===== config.mk =====
export PLATFORM = ihp-sg13g2
export DESIGN_NAME = vga_pixel_fetch
export DESIGN_NICKNAME = d
export VERILOG_FILES = /design/src/rtl/vga_pixel_fetch.sv
export SDC_FILE = /design/constraint.sdc
export NUM_CORES = 1
export LEC_CHECK = 0
export CELL_PAD_IN_SITES_DETAIL_PLACEMENT = 0
export CELL_PAD_IN_SITES_GLOBAL_PLACEMENT = 2
export CORE_AREA = 24 24 170 173
export DETAILED_ROUTE_END_ITERATION = 8
export DIE_AREA = 0 0 194 197
export DONT_BUFFER_PORTS = 1
export PLACE_DENSITY = 0.84
export SYNTH_ARGS = -nofsm -noshare
export SYNTH_HDL_FRONTEND = slang
export SYNTH_SLANG_ARGS = --single-unit

===== constraint.sdc =====
create_clock -name clk_pixel -period 2.5 [get_ports clk_pixel]
set_input_delay 0.375 -clock clk_pixel [delete_from_list [all_inputs] [get_ports clk_pixel]]
set_output_delay 0.375 -clock clk_pixel [all_outputs]
set_load 0.01 [all_outputs]

===== src/rtl/vga_pixel_fetch.sv =====
// vga_pixel_fetch: fetches 1-bpp framebuffer words into a small FIFO and
// serialises them into RGB pixels aligned with the delayed sync outputs.
// Optional feature macro: PIXEL_UNDERRUN_FLAG_EN (sticky underrun flag).
module vga_pixel_fetch #(
  parameter int H_PIXELS   = 800,
  parameter int V_LINES    = 600,
  parameter int FIFO_DEPTH = 4
) (
  input  logic        clk_pixel,
  input  logic        reset_n,
  input  logic        hsync,
  input  logic        vsync,
  input  logic        hblank,
  input  logic        vblank,
  input  logic [2:0]  fg,
  input  logic [2:0]  bg,
  output logic        mem_req,
  output logic [16:0] mem_addr,
  input  logic        mem_ack,
  input  logic [15:0] mem_data,
  output logic [2:0]  rgb,
  output logic        hsync_out,
  output logic        vsync_out,
  output logic        underrun
);

  localparam int PTR_W = (FIFO_DEPTH > 1) ? $clog2(FIFO_DEPTH) : 1;
  localparam int CNT_W = PTR_W + 1;
  localparam logic [CNT_W-1:0] DEPTH_C    = CNT_W'(FIFO_DEPTH);
  localparam logic [CNT_W-1:0] CNT_ZERO_C = CNT_W'(0);
  localparam logic [CNT_W-1:0] CNT_ONE_C  = CNT_W'(1);
  localparam logic [PTR_W-1:0] PTR_ZERO_C = PTR_W'(0);
  localparam logic [PTR_W-1:0] PTR_ONE_C  = PTR_W'(1);
  localparam logic [16:0]      ADDR_MAX_C = 17'(H_PIXELS / 16 * V_LINES - 1);

  typedef enum logic {ST_IDLE = 1'b0, ST_REQ = 1'b1} state_t;

  state_t           state_q, state_d;
  logic [16:0]      addr_q, addr_d;
  logic             discard_q, discard_d;
  logic             vblank_q;
  logic             vb_rise_s, active_s;
  logic             push_s, push_ok_s, pop_s;
  logic [CNT_W-1:0] count_q, count_d;
  logic [PTR_W-1:0] wr_ptr_q, wr_ptr_d, rd_ptr_q, rd_ptr_d;
  logic [15:0]      fifo_mem_q [FIFO_DEPTH];
  logic [3:0]       pix_cnt_q, pix_cnt_d;
  logic [15:0]      shift_q, shift_d;
  logic [2:0]       rgb_q, rgb_d;
  logic             hsync_q, vsync_q;

  assign vb_rise_s = vblank & ~vblank_q;
  assign active_s  = ~hblank & ~vblank;
  // A push never overflows: the FSM only requests while a slot is free.
  assign push_ok_s = push_s & ((count_q != DEPTH_C) | pop_s);

  assign mem_req   = (state_q == ST_REQ);
  assign mem_addr  = addr_q;
  assign rgb       = rgb_q;
  assign hsync_out = hsync_q;
  assign vsync_out = vsync_q;

  // Fetch FSM: request while a FIFO slot is free; a request caught by a
  // frame resync still completes its handshake but its data is dropped.
  always_comb begin
    state_d   = state_q;
    addr_d    = addr_q;
    discard_d = discard_q;
    push_s    = 1'b0;
    case (state_q)
      ST_IDLE: begin
        if (count_q < DEPTH_C) state_d = ST_REQ;
        else                   state_d = ST_IDLE;
        if (vb_rise_s) addr_d = 17'd0;
        else           addr_d = addr_q;
      end
      ST_REQ: begin
        if (mem_ack) begin
          state_d   = ST_IDLE;
          discard_d = 1'b0;
          if (discard_q || vb_rise_s) begin
            addr_d = 17'd0;
          end else begin
            push_s = 1'b1;
            addr_d = (addr_q == ADDR_MAX_C) ? 17'd0 : addr_q + 17'd1;
          end
        end else begin
          state_d = ST_REQ;
          if (vb_rise_s) discard_d = 1'b1;
          else           discard_d = discard_q;
        end
      end
      default: state_d = ST_IDLE;
    endcase
  end

  // FIFO pointer/occupancy update; a vblank rise flushes everything.
  always_comb begin
    count_d  = count_q;
    wr_ptr_d = wr_ptr_q;
    rd_ptr_d = rd_ptr_q;
    if (vb_rise_s) begin
      count_d  = CNT_ZERO_C;
      wr_ptr_d = PTR_ZERO_C;
      rd_ptr_d = PTR_ZERO_C;
    end else begin
      if (push_ok_s) wr_ptr_d = wr_ptr_q + PTR_ONE_C;
      else           wr_ptr_d = wr_ptr_q;
      if (pop_s) rd_ptr_d = rd_ptr_q + PTR_ONE_C;
      else       rd_ptr_d = rd_ptr_q;
      case ({push_ok_s, pop_s})
        2'b10:   count_d = count_q + CNT_ONE_C;
        2'b01:   count_d = count_q - CNT_ONE_C;
        default: count_d = count_q;
      endcase
    end
  end

  // Pixel path: load a word every 16 active pixels, shift MSB-first to rgb.
  always_comb begin
    pop_s     = 1'b0;
    shift_d   = shift_q;
    pix_cnt_d = pix_cnt_q;
    rgb_d     = 3'b000;
    if (hblank)        pix_cnt_d = 4'd0;
    else if (active_s) pix_cnt_d = pix_cnt_q + 4'd1;
    else               pix_cnt_d = pix_cnt_q;
    if (active_s) begin
      if (pix_cnt_q == 4'd0) begin
        if (count_q != CNT_ZERO_C) begin
          pop_s   = 1'b1;
          shift_d = fifo_mem_q[rd_ptr_q];
        end else begin
          shift_d = 16'h0000;
        end
      end else begin
        shift_d = {shift_q[14:0], 1'b0};
      end
      rgb_d = shift_d[15] ? fg : bg;
    end else begin
      shift_d = shift_q;
      rgb_d   = 3'b000;
    end
  end

  // State, FIFO bookkeeping, pixel pipeline and sync delay registers.
  always_ff @(posedge clk_pixel) begin
    if (!reset_n) begin
      state_q   <= ST_IDLE;
      addr_q    <= 17'd0;
      discard_q <= 1'b0;
      vblank_q  <= 1'b0;
      count_q   <= CNT_ZERO_C;
      wr_ptr_q  <= PTR_ZERO_C;
      rd_ptr_q  <= PTR_ZERO_C;
      pix_cnt_q <= 4'd0;
      shift_q   <= 16'h0000;
      rgb_q     <= 3'b000;
      hsync_q   <= 1'b0;
      vsync_q   <= 1'b0;
    end else begin
      state_q   <= state_d;
      addr_q    <= addr_d;
      discard_q <= discard_d;
      vblank_q  <= vblank;
      count_q   <= count_d;
      wr_ptr_q  <= wr_ptr_d;
      rd_ptr_q  <= rd_ptr_d;
      pix_cnt_q <= pix_cnt_d;
      shift_q   <= shift_d;
      rgb_q     <= rgb_d;
      hsync_q   <= hsync;
      vsync_q   <= vsync;
    end
  end

  // FIFO storage write; contents need no reset since pointers define validity.
  always_ff @(posedge clk_pixel) begin
    if (reset_n && push_ok_s) fifo_mem_q[wr_ptr_q] <= mem_data;
  end

`ifdef PIXEL_UNDERRUN_FLAG_EN
  logic starve_s;
  logic underrun_q;
  assign starve_s = active_s & (pix_cnt_q == 4'd0) & (count_q == CNT_ZERO_C);

  // Sticky underrun: set on a starved word load, cleared at frame resync.
  always_ff @(posedge clk_pixel) begin
    if (!reset_n)       underrun_q <= 1'b0;
    else if (starve_s)  underrun_q <= 1'b1;
    else if (vb_rise_s) underrun_q <= 1'b0;
    else                underrun_q <= underrun_q;
  end
  assign underrun = underrun_q;
`else
  assign underrun = 1'b0;
`endif

endmodule


==> metrics.csv, run 1 <==
stage,metric,value,unit
floorplanning,taps,0,
clock_tree,clk_pin_slew,20,ps
drt,dr_wl_metal3,7770,um
worst_hold_path,hp-class,primary input to flop,
power,cellLeakagePower,0.630,uW
worst_setup_path,cp.required,2740,ps
worst_setup_path,setup.worst_path.class,flop to flop,
global_routing,grt_max_degree,28,
floorplanning,die_area,38200,sq um
worst_setup_path,reg2regPathDepth,5,
floorplanning,die_w,194,um
drt,drtIter0Drc,128,
power,finalPower,5590,uW
final_layout,nNetsFinal,646,
synthesis,avgSynthCellArea,21.8,sq um
outcome,status,"complete, but fails checks",
final_layout,drive_above_1_share,7.99,%
global_routing,grt_pass1_wl,26100,um
drt,wirelength,16500,um
floorplanning,rows,38,
worst_setup_path,critPathCaptureType,flop,
sta,fin_skew,3.26,ps
synthesis,synthCells,460,
drt,post_drt_wl_per_cell,26.3,um
outcome,violations,fanout limit,
placed_design,portBuffers,0,
sta,rsz0062_at_grt,no,
synthesis,yosys.area.top_type_share,57.3,%
drt,wl_metal2,8520,um
power,power_density,457,nW/um^2
final_layout,area_growth,22.2,%
global_routing,grtUsageTotal,6.00,%
floorplanning,start_util,47.8,%
clock_tree,cts_root_buf,buf_8,
synthesis,synth_mux_area_share,17.7,%
global_routing,grt_pass1_vias,3864,
worst_setup_path,cp_max_fo,8,
final_layout,fillCellCount,1056,
synthesis,synth_compound_area_share,7.33,%
drt,dr_wl_metal4,174,um
sta,fanout_violations,1,
clock_tree,cts-resized-gates,0,
sta,finalCritPeriodShare,67.7,%
final_layout,diodes,0,
placed_design,hpwlAfterDp,12200,um
clock_tree,cts_max_path_buffers,3,
synthesis,synth.largest_area_cell,dfrbpq_1,
placed_design,dpl_cell_area,10700,sq um
drt,num_vias,3621,
floorplanning,core_area,21000,sq um
clock_tree,numCtsBuffers,49,
drt,drc,0,
drt,topRoutingLayerUsed,Metal4,
sta,drv_slew,0,
drt,detail_route.vias_per_cell,5.78,
synthesis,synth_area_leaders,"dfrbpq_1 (57%), mux2_1 (12%), mux4_1 (6.1%)",
sta,max_freq,591,MHz
worst_hold_path,min_path_cells,1,
clock_tree,htree_levels,5,
clock_tree,tritoncts,done,
sta,worstMarginPinSlew,422,ps
synthesis,synth_cell_types,30,
final_layout,finalInstanceArea,12200,sq um
clock_tree,cts_sinks,117,
clock_tree,cts_hold_buf,0,
synthesis,synth_area,10000,sq um
synthesis,ys_warn_count,1,
synthesis,synthSimpleGateAreaFrac,10.6,%
clock_tree,cts_setup_buffers,0,
sta,whs,100,ps
clock_tree,clk_latency,360,ps
synthesis,synth_seq_cells,117,
sta,fin_crit,1690,ps
global_routing,overflow,0,
sta,setup_tns,0,ps
global_routing,antenna_found_initial,0,
synthesis,ys_seq_area_share,57.3,%
power,vdd_drop_max,13900,uV
sta,relSlewSlack,83.2,%
worst_setup_path,critPathLaunchType,flop,
worst_setup_path,critPathArrivalTime,1930,ps
drt,ant_nets,0,
placed_design,place.gp.congestion,0.492,
run,drv_cap,0,
sta,hold_viol_final,0,
floorplanning,die_h,197,um
drt,firstDrtPassIters,4,
synthesis,synth_comb_area_leader,multiplexers,
floorplanning,io_pins,53,
sta,setup_violations,0,
synthesis,synthXorXnorAreaFrac,2.61,%
synthesis,synthFlopType,dfrbpq_1,
==> cell usage in the layout (no fill, tap or decap) <==
cell / Yosys / routed
and2_1: 5 / 5
a22oi_1: 18 / 18
or4_1: 2 / 2
and3_1: 1 / 1
o21ai_1: 20 / 20
buf_16: 0 / 16
xnor2_1: 9 / 9
nor4_1: 6 / 6
a21o_1: 3 / 3
nor3_1: 8 / 8
nor2b_1: 4 / 4
nand4_1: 10 / 10
tielo: 1 / 1
nand3b_1: 3 / 3
or2_1: 7 / 7
nand2_1: 16 / 16
mux2_1: 64 / 64
a221oi_1: 2 / 2
buf_8: 4 / 33
nand2b_1: 9 / 9
buf_1: 20 / 23
xor2_1: 9 / 9
nand3_1: 18 / 18
buf_2: 4 / 1
a21oi_1: 32 / 32
inv_1: 14 / 25
tiehi: 1 / 117
dfrbpq_1: 117 / 117
nor2_1: 31 / 31
mux4_1: 16 / 16
==> registers in the layout (all words and copies together) (netlist names), named ones only <==
signal and cells:
hsync_out 1, mem_addr 17, vsync_out 1, count_q 3
vblank_q 1, shift_q 15, fifo_mem_q 64, mem_req 1
wr_ptr_q 2, rd_ptr_q 2, discard_q 1, pix_cnt_q 4
rgb 3
==> metrics by stage <==
stage               util (%)  std cells  setup slack (ps)
floorplan                  -        576              1090
global placement        50.9        566               735
detailed placement      50.9        566               706
CTS                     58.3        626               748
global route            58.3        626               615
finish                  58.3        626               808
==> logic make-up (layout without fill, tap and decap cells) <==
group / after synthesis / after routing
other: 2 / 118
AND/OR/NAND/NOR: 120 / 120
multiplexers: 80 / 80
flip-flops: 117 / 117
AO/OA/AOI/OAI: 75 / 75
XOR/XNOR: 18 / 18
buffers and inverters: 48 / 98
==> report_power, final <==
group	internal [uW]	switching [uW]	total (uW)
combinational	123	96.5	220
clock	1900	722	2630
sequential	2700	45.2	2740
total	4720	864	5590
==> cells in the mapped netlist, drive strengths merged (3+ instances only) <==
cell and n:
a21o 3, buf 34, a21oi 32, nand3 18, xor2 9, inv 14
nor2 31, mux4 16, or2 7, nand2 16, nor4 6, o21ai 20
nand4 10, mux2 64, nor2b 4, a22oi 18, nand3b 3, xnor2 9
and2 5, nand2b 9, nor3 8, dfrbpq 117
==> layer usage <==
layer / GRT usage [%] / vias up
Metal1: - / 1960
Metal2: 14.0 / 1625
Metal3: 10.3 / 36
Metal4: 0 / 0
Metal5: 0 / -
==> area by class of cell <==
type	instances	area [sq um]	share of cell area [%]
Inverter	14	76.2	0.623
Clock inverter	11	59.9	0.490
Tie cell	118	856	7.00
Multi-Input combinational cell	293	3820	31.3
Sequential cell	117	5730	46.9
Clock buffer	49	1500	12.3
Timing Repair Buffer	24	176	1.44
==> critical path: stages (launching register included) <==
cell      delay, ps
dfrbpq_1        250
nand3b_1        160
nor3_1          330
nand4_1         370
buf_1           280
mux2_1          180
==> worst paths after layout <==
check / startpoint / to / slack (ps)
worst min-delay path: vblank / vblank_q / 100
worst max-delay path: mem_req / fifo_mem_q[1][6] / 810
worst min register to register: discard_q / discard_q / 290
worst max register to register: mem_req / fifo_mem_q[1][6] / 810
Power figures use the tool's default switching activity.
==> inputs of run 2 (changes only) <==
Settings changed: CORE_AREA 24 24 170 173 to 24 24 182 185, DIE_AREA 0 0 194 197 to 0 0 206 209, PLACE_DENSITY 0.84 to 0.76.
Clock period 2.5 ns to 1.5 ns, I/O delays scaled along.
==> metrics.csv, run 2 (synthesized netlist as in run 1, its figures left out) <==
stage,metric,value,unit
worst_setup_path,cp_max_fo,8,
worst_setup_path,critPathLaunchType,flop,
floorplanning,die_area,43100,sq um
worst_hold_path,hp-class,primary input to flop,
final_layout,largest_register_ff_count,64,
floorplanning,core_area,24500,sq um
run,drv_cap,0,
sta,drv_slew,0,
drt,post_drt_wl_per_cell,26.2,um
drt,ant_nets,0,
sta,setup_tns,0,ps
floorplanning,start_util,40.9,%
global_routing,grtUsageTotal,5.65,%
drt,dr_wl_metal3,8470,um
clock_tree,htree_levels,5,
global_routing,grt_pass1_wl,27900,um
sta,hold_viol_final,0,
drt,wl_metal2,9230,um
drt,detail_route.vias_per_cell,5.64,
worst_setup_path,critPathCaptureType,flop,
sta,worstMarginPinSlew,336,ps
floorplanning,io_pins,53,
clock_tree,cts_max_path_buffers,3,
final_layout,diodes,0,
final_layout,nNetsFinal,701,
clock_tree,clk_pin_slew,20,ps
worst_setup_path,cp.required,1750,ps
sta,relSlewSlack,86.6,%
power,cellLeakagePower,0.808,uW
clock_tree,cts_sinks,117,
clock_tree,tritoncts,done,
sta,setup_violations,0,
sta,fin_skew,5.50,ps
drt,num_vias,3840,
clock_tree,numCtsBuffers,49,
global_routing,antenna_found_initial,0,
final_layout,final_cell_mix,"dfrbpq_1 (117), tiehi (117), mux2_1 (64)",
final_layout,regMostFlops,fifo_mem_q,
sta,fanout_violations,1,
worst_setup_path,setup.worst_path.class,flop to flop,
drt,wirelength,17800,um
drt,drc,0,
global_routing,overflow,0,
placed_design,portBuffers,0,
sta,finalCritPeriodShare,90.9,%
floorplanning,taps,0,
final_layout,drive_above_1_share,8.81,%
clock_tree,cts_root_buf,buf_8,
floorplanning,rows,41,
sta,fin_crit,1360,ps
power,power_density,728,nW/um^2
floorplanning,die_w,206,um
global_routing,grt_pass1_vias,4142,
sta,max_freq,733,MHz
global_routing,grt_max_degree,18,
drt,firstDrtPassIters,4,
power,vdd_drop_max,5280,uV
drt,drtIter0Drc,164,
floorplanning,die_h,209,um
placed_design,place.gp.congestion,0.519,
placed_design,hpwlAfterDp,12800,um
sta,rsz0062_at_grt,no,
clock_tree,clk_latency,370,ps
worst_setup_path,critPathArrivalTime,1610,ps
outcome,violations,fanout limit,
outcome,status,"complete, but fails checks",
sta,whs,26.3,ps
drt,dr_wl_metal4,113,um
final_layout,area_growth,29.4,%
-- run 2: cell count changes in the layout (fill, tap and decap cells not counted) --
cell           previous run  this run
buf_1                    23        40
nor3_2                    0         1
nor4_1                    6         5
dlygate4sd3_1             0        30
nor4_2                    0         1
buf_4                     0         3
nor3_1                    8         7
buf_2                     1         6
-- run 2: timing repair --
item,4_1_cts,5_1_grt
setup buffers,0,0
resized for setup,0,3
hold buffers,30,0
endpoints found under the setup margin,0,15
endpoints found under the hold margin,88,0
-- run 2: critical path, stage by stage, from the launching register on --
cell and delay [ps]:
dfrbpq_1 200, or4_1 230, o21ai_1 120, or2_1 140, nand4_1 170, buf_4 160
buf_1 100, mux2_1 130
-- run 2: power breakdown --
group,switching (uW),internal [uW],total (uW)
Sequential,69.2,4490,4560
Clock,1240,3180,4420
Combinational,196,253,449
-- run 2: worst paths after layout --
path         slack [ps]    startpoint  cells past startpoint               end
min                  30       reset_n                      2      mem_addr[12]
min reg2reg         300     discard_q                      2         discard_q
max reg2reg         140  pix_cnt_q[1]                      7  fifo_mem_q[3][9]
max                 140  pix_cnt_q[1]                      7  fifo_mem_q[3][9]
-- run 2: final cells by class --
| class | instances | area (sq um) |
|---|---|---|
| tie | 118 | 856 |
| clock buffer | 49 | 1500 |
| timing repair buffer | 79 | 878 |
| multi-input combinational | 293 | 3840 |
| sequential | 117 | 5730 |
| inverter | 14 | 76.2 |
| fill | 1327 | 11500 |
| clock inverter | 11 | 59.9 |
-- run 2: stage by stage --
step | util, % | instance area [sq um] | power (uW) | instances | worst slack [ps]
final | 52.9 | 12900 | 9430 | 681 | 136
after global routing | 52.9 | 12900 | 9720 | 681 | 20.6
after CTS | 52.7 | 12900 | 9490 | 678 | 56.4
after detailed placement | 44.3 | 10900 | 4980 | 588 | 84.8
after global placement | 44.3 | 10900 | 4970 | 588 | 117
after floorplan | - | 10900 | 4880 | 576 | 180
-- run 2: per-layer routing --
metal,vias to the layer above,part of all wire [%],global-route usage (%)
Metal3,24,48,9.90
Metal5,-,0.073,0
Metal2,1729,52,12.9
Metal1,2083,-,-
Metal4,4,0.63,0
==> inputs of run 3 (changes only) <==
Settings changed: ABC_AREA set to 1, CORE_AREA 24 24 182 185 to 24 24 192 195, DIE_AREA 0 0 206 209 to 0 0 216 219, GPL_ROUTABILITY_DRIVEN set to 0, PLACE_DENSITY 0.76 to 0.75.
==> metrics.csv, run 3 <==
stage,metric,value,unit
floorplanning,taps,0,
clock_tree,clk_latency,370,ps
worst_setup_path,critPathCaptureType,flop,
floorplanning,rows,44,
worst_setup_path,cpMostUsedCell,nor2_2,
clock_tree,numCtsBuffers,49,
clock_tree,clk_pin_slew,20,ps
clock_tree,htree_levels,5,
drt,wirelength,20000,um
drt,post_drt_wl_per_cell,22.7,um
drt,drtIter0Drc,201,
synthesis,synth_commonest_cells,"o21ai_1 (121), dfrbpq_1 (117), nand2_1 (99)",
synthesis,avgSynthCellArea,15.8,sq um
drt,ant_nets,0,
final_layout,drive_above_1_share,10.2,%
floorplanning,core_area,27900,sq um
run,drv_cap,0,
final_layout,regMostFlops,fifo_mem_q,
clock_tree,tritoncts,done,
synthesis,synthCells,650,
synthesis,ys_seq_area_share,56.0,%
worst_setup_path,cp.required,1740,ps
synthesis,yosysMostFrequentCell,o21ai_1,
worst_setup_path,critPathLaunchType,flop,
clock_tree,cts_sinks,117,
drt,detail_route.vias_per_cell,5.29,
synthesis,synth_cell_types,27,
final_layout,final-seq-area,5740,sq um
final_layout,stdcell_count,881,
global_routing,grt_max_degree,17,
sta,fin_crit,1390,ps
power,vdd_drop_max,17800,uV
final_layout,multi_input_area,3490,sq um
worst_setup_path,crit_chain,nor2_2 > inv_1 > o21ai_1 > inv_4 > nor2_2 > nand2_2 > nor2_2 > nand3_1 > buf_8 > buf_1 > buf_1 > o21ai_1,
final_layout,diodes,0,
clock_tree,cts_max_path_buffers,3,
sta,worstMarginPinSlew,252,ps
placed_design,portBuffers,0,
global_routing,metal3_usage,9.73,%
worst_setup_path,critPathArrivalTime,1630,ps
sta,setup_violations,0,
final_layout,area_growth,28.3,%
drt,num_vias,4660,
synthesis,ys_warn_count,1,
sta,fin_skew,5.55,ps
power,cellLeakagePower,0.987,uW
worst_hold_path,hp-class,primary input to flop,
worst_setup_path,max_stage_delay,180,ps
drt,firstDrtPassIters,4,
floorplanning,start_util,36.6,%
synthesis,synth.largest_area_cell,dfrbpq_1,
floorplanning,die_w,216,um
global_routing,gr-max-usage-layer,Metal2,
floorplanning,die_h,219,um
worst_hold_path,min_path_cells,2,
final_layout,largest_register_ff_count,64,
synthesis,synthFlopType,dfrbpq_1,
worst_setup_path,setup.worst_path.class,flop to flop,
global_routing,grtUsageTotal,5.63,%
final_layout,final_cell_mix,"o21ai_1 (121), tiehi (117), dfrbpq_1 (114)",
final_layout,final_common_cell,o21ai_1,
placed_design,dpl_cell_area,11100,sq um
outcome,violations,fanout limit,
sta,fanout_violations,1,
global_routing,grt_pass1_wl,30800,um
sta,relSlewSlack,90.0,%
synthesis,synth_area,10200,sq um
synthesis,yosys.area.top_type_share,56.0,%
synthesis,synth_seq_cells,117,
synthesis,synth_area_leaders,"dfrbpq_1 (56%), o21ai_1 (11%), nand2_1 (7.0%)",
placed_design,hpwlAfterDp,14700,um
final_layout,fillCellCount,1715,
global_routing,grtUsagemetal2,13.1,%
sta,rsz0062_at_grt,yes,
power,power_density,713,nW/um^2
worst_setup_path,cpMaxStageDelayCell,dfrbpq_1,
final_layout,nNetsFinal,901,
sta,hold_viol_final,0,
sta,drv_slew,0,
drt,drc,0,
global_routing,antenna_found_initial,0,
clock_tree,cts_root_buf,buf_8,
sta,max_freq,721,MHz
floorplanning,die_area,47300,sq um
final_layout,finalInstanceArea,13100,sq um
worst_setup_path,reg2regPathDepth,12,
global_routing,globalRoutemetal4Util,0,%
global_routing,overflow,0,
sta,finalCritPeriodShare,92.4,%
worst_setup_path,cp_max_fo,7,
floorplanning,io_pins,53,
global_routing,grt_pass1_vias,4890,
outcome,status,"complete, but fails checks",
placed_design,numPlacedInstances,788,
==> run 3: changes by cell type in the layout (fill, tap and decap cells not counted), moves of 9 or more <==
cell / previous run / this run
inv_1: 25 / 102
nand3_1: 18 / 27
nand2_1: 16 / 97
o21ai_1: 20 / 121
nand2b_1: 9 / 0
a21oi_1: 32 / 78
buf_1: 40 / 51
mux2_1: 64 / 0
dlygate4sd3_1: 30 / 15
nor3_1: 7 / 23
mux4_1: 16 / 0
a22oi_1: 18 / 3
==> run 3: cell families (layout without fill, tap and decap cells) <==
family	Yosys count	count (layout)	synth area share, %
compound gates	205	205	18.4
simple gates	195	195	15.4
buf+inv	129	244	9.87
flops	117	117	56.0
other cells	2	118	0.142
xor+xnor	2	2	0.283
==> run 3: layout make-up <==
type	count	area share, %
flip-flops and latches	117	43.7
multi-input cells	402	26.6
clock buffers	49	11.4
repair buffers	91	7.37
tie cells	118	6.52
inverters	93	3.94
clock inverters	11	0.456
==> run 3: worst max-delay path: cells and delay by family, from the launching register on <==
family                 cells  cell delay [ps]
and+or+nand+nor            5              490
DFF                        1              180
buffers and inverters      5              380
AOI/OAI and AO/OA          2              230
==> run 3: worst paths after layout <==
kind / start / endpoint / slack, ps
max: vblank_q / fifo_mem_q[3][12] / 110
min reg2reg: discard_q / discard_q / 280
max reg2reg: vblank_q / fifo_mem_q[3][12] / 110
min: mem_data[0] / fifo_mem_q[2][0] / 30
==> run 3: where the power goes <==
part           switching [uW]  internal, uW  total [uW]
combinational             243           142         385
clock                    1250          3180        4430
sequential               66.5          4490        4560
total                    1560          7810        9370
==> run 3: stage by stage <==
step / hold slack [ps] / setup TNS, ps / worst slack (ps) / power (uW) / util [%]
floorplan: 261 / 0 / 159 / 4840 / -
CTS: 26.8 / 0 / 3.56 / 9400 / 46.1
finish: 31.5 / 0 / 114 / 9370 / 47.0
detailed placement: 277 / -186 / -33.9 / 4930 / 39.6
global placement: 277 / 0 / 26.3 / 4920 / 39.6
global route: 35.8 / -10.2 / -6.97 / 9660 / 47.0
==> run 3: layer usage <==
| metal | vias up | part of all wire, % | routed length [um] |
|---|---|---|---|
| Metal5 | - | 0 | 0 |
| Metal4 | 0 | 0.95 | 190 |
| Metal3 | 39 | 47 | 9430 |
| Metal2 | 2054 | 52 | 10400 |
| Metal1 | 2567 | - | - |
==> run 3: timing repair <==
action / in CTS / in global routing
setup buffers: 1 / 15
endpoints found under the setup margin: 27 / 60
hold buffers: 15 / 0
resized for setup: 1 / 29
hold endpoints to repair: 27 / 0
pin swaps: 0 / 7
